--- src/rtl/bldc_motor_pwm.sv ---
// Six-step BLDC commutation with a chopped high-side PWM and post-commutation dead time.
// Hall inputs are synchronised; all gate outputs are registered and never drive 2'b11.
module bldc_motor_pwm #(
    parameter int PWM_W       = 4,
    parameter int DEAD_CYCLES = 2
) (
    input  logic             CLK,
    input  logic             RST,
    input  logic [PWM_W-1:0] Input,
    input  logic [2:0]       H,
    output logic [1:0]       A,
    output logic [1:0]       B,
    output logic [1:0]       C
);

    localparam int DW = (DEAD_CYCLES > 0) ? $clog2(DEAD_CYCLES + 1) : 1;

    logic [2:0]       h_meta;
    logic [2:0]       h_s;
    logic [2:0]       h_prev;
    logic [PWM_W-1:0] cnt;
    logic [PWM_W-1:0] duty_q;
    logic [DW-1:0]    dead_q;
    logic [DW-1:0]    dead_d;
    logic             hall_change;
    logic             pwm;
    logic [2:0]       hi_sel;
    logic [2:0]       lo_sel;
    logic [1:0]       a_d;
    logic [1:0]       b_d;
    logic [1:0]       c_d;

    assign hall_change = (h_s != h_prev);
    assign pwm         = (cnt < duty_q);

    // Blanking uses the next counter value so a change blanks from its first output cycle.
    always_comb begin
        dead_d = '0;
        if (hall_change) begin
            dead_d = DW'(DEAD_CYCLES);
        end else if (dead_q != '0) begin
            dead_d = dead_q - DW'(1);
        end
    end

    // hi_sel / lo_sel are one-hot over {A,B,C}; invalid codes select nothing.
    always_comb begin
        hi_sel = 3'b000;
        lo_sel = 3'b000;
        case (h_s)
            3'b101: begin hi_sel = 3'b100; lo_sel = 3'b010; end
            3'b100: begin hi_sel = 3'b100; lo_sel = 3'b001; end
            3'b110: begin hi_sel = 3'b010; lo_sel = 3'b001; end
            3'b010: begin hi_sel = 3'b010; lo_sel = 3'b100; end
            3'b011: begin hi_sel = 3'b001; lo_sel = 3'b100; end
            3'b001: begin hi_sel = 3'b001; lo_sel = 3'b010; end
            default: begin hi_sel = 3'b000; lo_sel = 3'b000; end
        endcase
        if (dead_d != '0) begin
            hi_sel = 3'b000;
            lo_sel = 3'b000;
        end
        a_d = {hi_sel[2] & pwm, lo_sel[2]};
        b_d = {hi_sel[1] & pwm, lo_sel[1]};
        c_d = {hi_sel[0] & pwm, lo_sel[0]};
    end

    always_ff @(posedge CLK or posedge RST) begin
        if (RST) begin
            h_meta <= 3'b000;
            h_s    <= 3'b000;
            h_prev <= 3'b000;
            cnt    <= '0;
            duty_q <= '0;
            dead_q <= '0;
            A      <= 2'b00;
            B      <= 2'b00;
            C      <= 2'b00;
        end else begin
            h_meta <= H;
            h_s    <= h_meta;
            h_prev <= h_s;
            cnt    <= cnt + PWM_W'(1);
            // New duty only takes effect at a period boundary.
            if (cnt == '1) begin
                duty_q <= Input;
            end
            dead_q <= dead_d;
            A      <= a_d;
            B      <= b_d;
            C      <= c_d;
        end
    end

endmodule

--- config.mk ---
export PLATFORM = asap7
export DESIGN_NAME = bldc_motor_pwm
export DESIGN_NICKNAME = d
export VERILOG_FILES = /design/src/rtl/bldc_motor_pwm.sv
export SDC_FILE = /design/constraint.sdc
export NUM_CORES = 1
export LEC_CHECK = 0
export BUFFER_PORTS_ARGS = -buffer_cell BUFx2_ASAP7_75t_R
export CORE_ASPECT_RATIO = 1.2
export CORE_MARGIN = 1.2
export CORE_UTILIZATION = 25
export CORNER = TC
export CTS_CLUSTER_DIAMETER = 5
export DETAILED_ROUTE_END_ITERATION = 8
export GPL_ROUTABILITY_DRIVEN = 0
export SYNTH_ARGS = -nofsm -noshare
export SYNTH_HDL_FRONTEND = slang
export SYNTH_SLANG_ARGS = --single-unit
--- constraint.sdc ---
# times in ps, capacitances in fF
create_clock -name CLK -period 220 [get_ports CLK]
set_clock_uncertainty 10 [all_clocks]
set_input_delay 0 -clock CLK [delete_from_list [all_inputs] [get_ports CLK]]
set_output_delay 0 -clock CLK [all_outputs]
set_load 5 [all_outputs]
==> impl_results.md, run 1 <==
- Site Rows: 29
- Post-DP HPWL: 162 um
- H-Tree Depth: 1
- Die width: 9.25 um
- Crit. End Element: flop
- Initial Util: 0.264
- CTS sink count: 25
- Global-route wire length before repair: 386 um
- Avg Inst Size Synth: 0.183 um^2
- Status: finished, final reports clean
- Final setup TNS: 0 ps
- DRT Pass-1 Iters: 2
- Critical Path RT: 245 ps
- Logic pwr share: 0.148
- Hold crit path type: input pin to flop
- Multi-input gate area: 3.86 um^2
- Die ar.: 98.2 um^2
- Gr ovfl total: 0
- Post-synth top area share: 0.674
- Vias per inst: 4.26
- Filler Cells Inserted: 256
- YS warnings: 1
- VDD IR-drop max: 2.17 mV
- Most numerous cell in the Yosys netlist: DFFASRHQNx1
- Routed vias: 908
- Internal power: 0.148 mW
- ANT nets after route: 0
- Post-synthesis sequential area ratio: 0.674
- Reg area: 9.48 um^2
- RSZ-0062 raised after global routing: no
- M4 GRT Util: 0.00983
- Total power: 0.205 mW
- Flop pwr share: 0.493
- Switching Fraction: 0.278
- Final nets: 165
- Overall routing resource usage: 0.0302
- M3 Resource Use GR: 0.0709
- ANT cells: 0
- Register bit total from synthesis: 25
- Core area: 53.3 um^2
- Final period util: 0.968
- Hold Violations, Final: 0
- Post-synth top area cell: DFFASRHQNx1
- Startpoint types: flop
- Clock slew at reported path FFs: 40 ps
- Area delta synth->final: 50.6%
- I/O pin total: 15
- Distinct cells, synth: 19
- Share of cells above drive strength 1: 0.490
- GR peak layer: M3
- Achievable Freq: 4.70 GHz
- Vias in the first global route: 956
- Skew-Pair Late Insertion Delay: 50 ps
- Period minus WS final: 213 ps
- Max Slew Vio Count: 0
- Worst-path maximum fanout: 6
- Class of the most critical setup path: flop to flop
- Max Buffers Root-to-Sink: 2
- # DRC: 0
- Synth cell count leaders: 25 x DFFASRHQNx1, 18 x INVx1, 4 x AND3x1, 4 x NAND2x1, 4 x OA21x2
- Number of max-cap violations: 0
- Asr flop ratio synth: 1.00
- Clock share of power: 0.359
- I/O Buffers: 14
- Die Ht: 10.6 um
- Switching power total: 0.0570 mW
- Pwr Density: 9670 mW/mm^2
- M2 usage: 0.0536
- Cells after Synth: 77
- Final WL: 229 um
- Clock Root Buffer: BUFx2
- Final setup fails: 0
- Rel. slew slack: 0.770
- Largest net degree at the start of global routing: 26
- Initial drt markers: 33
- WL/cell: 1.08 um
- Slew @ Worst Pin: 73.5 ps
- CTS tree: built
- Num CTS Buffers: 3
- CP arrival: 238 ps
- Mapped cell area: 14.1 um^2
- Synth area leaders: DFFASRHQNx1 67%, INVx1 5.6%, XNOR2x2 3.4%, OA21x2 2.9%, AND3x1 2.5%
- P_leak: 14.1 nW
- Main synth FF type: DFFASRHQNx1
[layout by cell type, fill, tap and decap left out, drive strengths merged, types with 3 or more instances in the layout]
master | netlist | final
AND2 | 3 | 3
TIEHI | 1 | 25
AND3 | 5 | 5
AND4 | 3 | 3
BUF | 1 | 55
INV | 18 | 18
OA21 | 4 | 4
NAND2 | 4 | 4
XNOR2 | 3 | 3
DFFASRHQN | 25 | 25
[flip-flops by register name (all words and copies together) (netlist names)]
name    count
h_meta      3
B           2
h_s         3
dead_q      2
A           2
cnt         4
C           2
h_prev      3
duty_q      4
[worst max-delay path, cell delays in order (launching register included)]
cell and delay [ps]:
DFFASRHQNx1 70, XNOR2x2 34, AND3x4 28, AND2x4 22, AND4x2 35
[path summary, 6_finish.rpt]
kind                           start         to  slack [ps]  cells past startpoint
setup / recovery              h_s[2]       B[1]           7                      4
hold / removal                  H[0]  h_meta[0]           2                      5
setup reg to reg              h_s[2]       B[1]           7                      4
hold reg to reg            h_meta[0]     h_s[0]          34                      1
max in group asynchronous        RST       A[0]         157                      6
min in group asynchronous        RST  duty_q[2]          14                      6
[stage by stage]
stage / util / setup WS (ps) / hold slack (ps) / cells / area [um^2]
finish: 0.398 / 7.14 / 2.05 / 213 / 21.2
global route: 0.398 / 4.91 / 0.0301 / 213 / 21.2
CTS: 0.395 / 4.88 / 0.0538 / 212 / 21.0
detailed placement: 0.350 / 9.30 / -4.49 / 181 / 18.6
global placement: 0.350 / 12.8 / -4.63 / 181 / 18.6
floorplan: - / 1.07 / -20.4 / 101 / 15.3
[layer usage]
metal	part of all wire	wire length [um]	vias to the layer above
M1	-	-	369
M2	0.34	79	497
M3	0.56	128	33
M4	0.052	12	9
M5	0.035	8	0
M6	0	0	0
M7	0	0	-
[cells by family after synthesis]
kind of cell              after synthesis  share of synthesized area
and+or+nand+nor                        17                      0.117
other                                   1                    0.00311
AOI/OAI and AO/OA                      10                     0.0870
buffers and inverters                  19                     0.0622
xor gates and xnor gates                5                     0.0570
DFF                                    25                      0.674
[cell type report]
class                           count  area share
Clock buffer                        4      0.0200
Inverter                           18      0.0372
Multi-Input combinational cell     32       0.182
Sequential cell                    25       0.447
Tap cell                           58      0.0798
Tie cell                           25      0.0516
Timing Repair Buffer               51       0.182
[power groups by stage]
stage               combinational (mW)  clock (mW)  sequential [mW]
floorplan                       0.0152           0            0.105
global placement                0.0214           0            0.105
detailed placement              0.0218           0            0.105
CTS                             0.0297      0.0733            0.101
global route                    0.0321      0.0779            0.101
finish                          0.0303      0.0735            0.101
[timing repair]
item                                    CTS  global route
hold buffers                             27             1
gates resized for setup                   0             1
endpoints found under the hold margin    32             1
endpoints found under the setup margin    0             4
setup buffers                             0             0
No activity file was read; power rests on OpenSTA's default activity.
==> inputs of run 2 (changes only) <==
Settings changed: RECOVER_POWER set to 100, SETUP_SLACK_MARGIN set to 50.0.
==> run 2 against run 1 <==
  * Sequential power is essentially flat
  * Global-route usage hardly changed
  * Non-clock buffer count grew 7
  * Worst setup slack improved by 1.1 ps
  * Largest cell class unchanged
  * Register-to-register slack is essentially flat
  * First-iteration DRC count is 24% higher
==> impl_results.md, run 2 (synthesis results as in run 1) <==
- Status: finished, final reports clean
- Critical Path RT: 250 ps
- VDD IR-drop max: 2.47 mV
- M4 GRT Util: 0.0139
- WL/cell: 1.05 um
- Class of the most critical setup path: flop to flop
- Final setup TNS: 0 ps
- Hold Violations, Final: 0
- Startpoint types: flop
- Fin area: 21.7 um^2
- Final hold slack: 3.11 ps
- Most common cell after layout, fill and taps aside: BUFx2
- Worst-path maximum fanout: 6
- Crit. End Element: flop
- CTS tree: built
- Clock Root Buffer: BUFx2
- Global-route wire length before repair: 384 um
- Gr ovfl total: 0
- Final WL: 231 um
- Post-DP HPWL: 152 um
- M3 Resource Use GR: 0.0718
- GR peak layer: M3
- Initial Util: 0.264
- Largest registers: cnt: 4 flops, duty_q: 4 flops
- Achievable Freq: 4.72 GHz
- Vias in the first global route: 945
- RSZ-0062 raised after global routing: yes
- Die Ht: 10.6 um
- FF-to-FF path depth: 4
- Area delta synth->final: 54.2%
- Most frequent cells in the layout: 56 x BUFx2, 25 x DFFASRHQNx1, 25 x TIEHIx1, 18 x INVx1
- CP arrival: 241 ps
- R2R Setup Slk: 8 ps
- Share of cells above drive strength 1: 0.537
- I/O pin total: 15
- WHS Path Cells: 5
- Routed vias: 980
- CTS sink count: 25
- Number of max-cap violations: 0
- Placed Area: 18.5 um^2
- Clock slew at reported path FFs: 45 ps
- Overall routing resource usage: 0.0299
- Num CTS Buffers: 3
- ANT cells: 0
- # DRC: 0
- Max Slew Vio Count: 0
- Core area: 53.3 um^2
- Filler Cells Inserted: 272
- Hold crit path type: input pin to flop
- Final period util: 0.963
- Final setup fails: 0
- Die width: 9.25 um
- Rel. slew slack: 0.811
- Total power: 0.193 mW
- Pwr Density: 8900 mW/mm^2
- Max Buffers Root-to-Sink: 2
- ANT nets after route: 0
- Die ar.: 98.2 um^2
- Final nets: 172
- Site Rows: 29
- Initial drt markers: 41
- Largest net degree at the start of global routing: 16
- I/O Buffers: 14
- H-Tree Depth: 1
- Period minus WS final: 212 ps
- Slew @ Worst Pin: 60.5 ps
- M2 usage: 0.0496
- P_leak: 14.3 nW
- DRT Pass-1 Iters: 2
- Skew-Pair Late Insertion Delay: 51 ps
- Vias per inst: 4.45
-- run 2: metrics by stage --
stage	cells	utilization	setup WS, ps
after floorplan	101	-	1.33
after global placement	179	0.346	4.25
after detailed placement	179	0.346	0.374
after CTS	217	0.403	7.27
after global routing	220	0.407	5.30
final	220	0.407	8.20
-- run 2: worst paths after layout --
kind | from | to
min | Input[1] | duty_q[1]
max | h_s[2] | C[1]
min reg2reg | h_meta[2] | h_s[2]
max in group asynchronous | RST | h_s[0]
min in group asynchronous | RST | h_meta[0]
max reg2reg | h_s[2] | C[1]
-- run 2: worst max-delay path: stages, from the launching register on --
cell and delay [ps]:
DFFASRHQNx1 70, XNOR2x2 34, AND3x4 28, AND2x4 22, AND4x2 35
-- run 2: what timing repair did --
action                                  in CTS  in global routing
hold buffers                                31                  0
endpoints found under the setup margin      12                 15
endpoints found under the hold margin       18                  0
gates resized for setup                      3                  5
pin swaps                                    4                  4
setup buffers                                3                  3
-- run 2: area by class of cell --
class	count	area, um^2	area share
Clock buffer	3	0.219	0.0101
Clock inverter	1	0.0875	0.00403
Inverter	18	0.787	0.0363
Multi-Input combinational cell	32	4.01	0.185
Sequential cell	25	9.48	0.437
Tap cell	58	1.69	0.0780
Tie cell	25	1.09	0.0504
Timing Repair Buffer	58	4.33	0.200
-- run 2: metal layers --
metal / vias up / part of all wire / wire length, um
M7: - / 0 / 0
M6: 0 / 0 / 0
M3: 34 / 0.57 / 132
M2: 556 / 0.32 / 75
M5: 0 / 0.026 / 6
M4: 7 / 0.074 / 17
M1: 383 / - / -
-- run 2: power by group --
group	switching (mW)	internal, mW	total (mW)
Clock	0.0432	0.0165	0.0597
Sequential	0.00292	0.0982	0.101
Combinational	0.0148	0.0175	0.0323
Total	0.0609	0.132	0.193
==> inputs of run 3 (changes only) <==
Settings changed: ABC_AREA set to 1.
==> run 3 against run 2 <==
  * Fmax grew 5.0%
  * Critical path type unchanged
  * Global-route usage is essentially flat
  * Largest cell class unchanged
  * Sequential power is essentially flat
==> impl_results.md, run 3 <==
- Routed vias: 930
- Period minus WS final: 202 ps
- Post-synthesis sequential area ratio: 0.610
- Largest registers: cnt: 4 flops, duty_q: 4 flops
- Final WL: 220 um
- Initial drt markers: 12
- I/O pin total: 15
- Layout Utilization: 0.382
- Gr ovfl total: 0
- Rel. slew slack: 0.666
- Routed M2 length: 73 um
- Filler Cells Inserted: 292
- Placed Instances: 194
- Global-route wire length before repair: 412 um
- Vias in the first global route: 1004
- Core area: 59.7 um^2
- Asr flop ratio synth: 1.00
- Post-synth top area cell: DFFASRHQNx1
- Final period util: 0.917
- YS warnings: 1
- Final std cells w/o fill: 232
- Hold Violations, Final: 0
- Clock slew at reported path FFs: 45 ps
- Initial Util: 0.260
- Worst-path maximum fanout: 6
- Critical Path RT: 256 ps
- RSZ-0062 raised after global routing: yes
- P_leak: 14.0 nW
- Register bit total from synthesis: 25
- Achievable Freq: 4.96 GHz
- Vias per inst: 4.01
- WL/cell: 0.948 um
- Most common cell after layout, fill and taps aside: BUFx2
- Class of the most critical setup path: flop to flop
- CP arrival: 237 ps
- Final setup TNS: 0 ps
- Largest net degree at the start of global routing: 26
- H-Tree Depth: 1
- DRT Pass-1 Iters: 2
- Share of cells above drive strength 1: 0.429
- Max Slew Vio Count: 0
- Area delta synth->final: 46.8%
- I/O Buffers: 14
- Die ar.: 106 um^2
- Post-DP HPWL: 156 um
- Site Rows: 31
- Synth cell count leaders: 25 x DFFASRHQNx1, 18 x INVx1, 8 x NAND2x1
- Crit. End Element: flop
- Skew-Pair Late Insertion Delay: 51 ps
- Pwr Density: 8510 mW/mm^2
- Die width: 9.59 um
- Slew @ Worst Pin: 107 ps
- Final nets: 180
- Num CTS Buffers: 3
- Most numerous cell in the Yosys netlist: DFFASRHQNx1
- CTS tree: built
- Mapped cell area: 15.5 um^2
- Avg Inst Size Synth: 0.178 um^2
- CTS sink count: 25
- Max layer used: M5
- Max Buffers Root-to-Sink: 2
- Post-synth top area share: 0.610
- Clock Root Buffer: BUFx2
- M4 Routed Length: 16 um
- Number of max-cap violations: 0
- Startpoint types: flop
- # DRC: 0
- VDD IR-drop max: 1.98 mV
- Main synth FF type: DFFASRHQNx1
- Status: finished, final reports clean
- M3 wire length: 120 um
- ANT cells: 0
- Distinct cells, synth: 15
- Cells after Synth: 87
- Die Ht: 11.0 um
- Final setup fails: 0
- Overall routing resource usage: 0.0301
- Hold crit path type: input pin to flop
- ANT nets after route: 0
- Synth area leaders: DFFASRHQNx1 61%, NOR3x1 6.2%, XOR2x2 5.2%, INVx1 5.1%, NAND2x1 4.5%
- Most frequent cells in the layout: 54 x BUFx2, 25 x DFFASRHQNx1, 25 x TIEHIx1, 16 x INVx1
[run 3: power breakdown]
part	internal, mW	switching, mW
registers	0.0983	0.00340
logic	0.0166	0.0174
clock network	0.0165	0.0418
total	0.131	0.0627
[run 3: cell type report]
type / count / area [um^2] / area share
well taps: 62 / 1.81 / 0.0793
tie cells: 25 / 1.09 / 0.0480
repair buffers: 55 / 4.07 / 0.179
clock buffers: 3 / 0.219 / 0.00960
multi-input cells: 43 / 5.22 / 0.229
inverters: 18 / 0.816 / 0.0358
flip-flops and latches: 25 / 9.48 / 0.416
clock inverters: 1 / 0.0875 / 0.00384
[run 3: path summary, 6_finish.rpt]
| check | to | cells after the start | slack, ps | startpoint |
|---|---|---|---|---|
| min in group asynchronous | h_meta[2] | 6 | 20 | RST |
| worst max-delay path | A[1] | 4 | 18 | h_s[1] |
| worst min register to register | h_s[1] | 1 | 34 | h_meta[1] |
| worst max register to register | A[1] | 4 | 18 | h_s[1] |
| worst min-delay path | duty_q[2] | 5 | 2 | Input[2] |
| max in group asynchronous | A[1] | 6 | 148 | RST |
[run 3: metal layers]
metal | up-vias | track usage
M4 | 10 | 0.0122
M6 | 0 | 0
M1 | 397 | -
M7 | - | 0
M5 | 0 | 0.0142
M3 | 22 | 0.0671
M2 | 501 | 0.0521
[run 3: cell families (layout without fill, tap and decap cells)]
group,Yosys count,count (layout),share of synthesized area
AO/OA/AOI/OAI,8,8,0.0526
buffers and inverters,18,77,0.0507
AND/OR/NAND/NOR,27,27,0.201
other,1,25,0.00282
XOR/XNOR,8,8,0.0826
flip-flops,25,25,0.610
[run 3: through the flow]
step                      total power [mW]  hold WS [ps]  area [um^2]  setup WS (ps)
after global routing                 0.203         0.113         22.8           11.2
after detailed placement             0.131         -4.52         20.1           19.3
after global placement               0.130         -4.61         20.1           25.3
final                                0.194          2.28         22.8           18.3
after CTS                            0.196          1.59         22.8           22.6
after floorplan                      0.125         -20.4         16.6           14.5
[run 3: worst max-delay path, cell delays in order (launching register included)]
cell and delay (ps):
DFFASRHQNx1 71, XOR2x2 39, NOR2x1 21, NAND3x2 33, NOR3x1 22
[run 3: repair_timing]
item,in CTS,in global routing
pin swaps,4,8
hold buffers,30,0
setup buffers,3,1
gates resized for setup,1,6
endpoints found under the setup margin,13,18
endpoints found under the hold margin,32,0
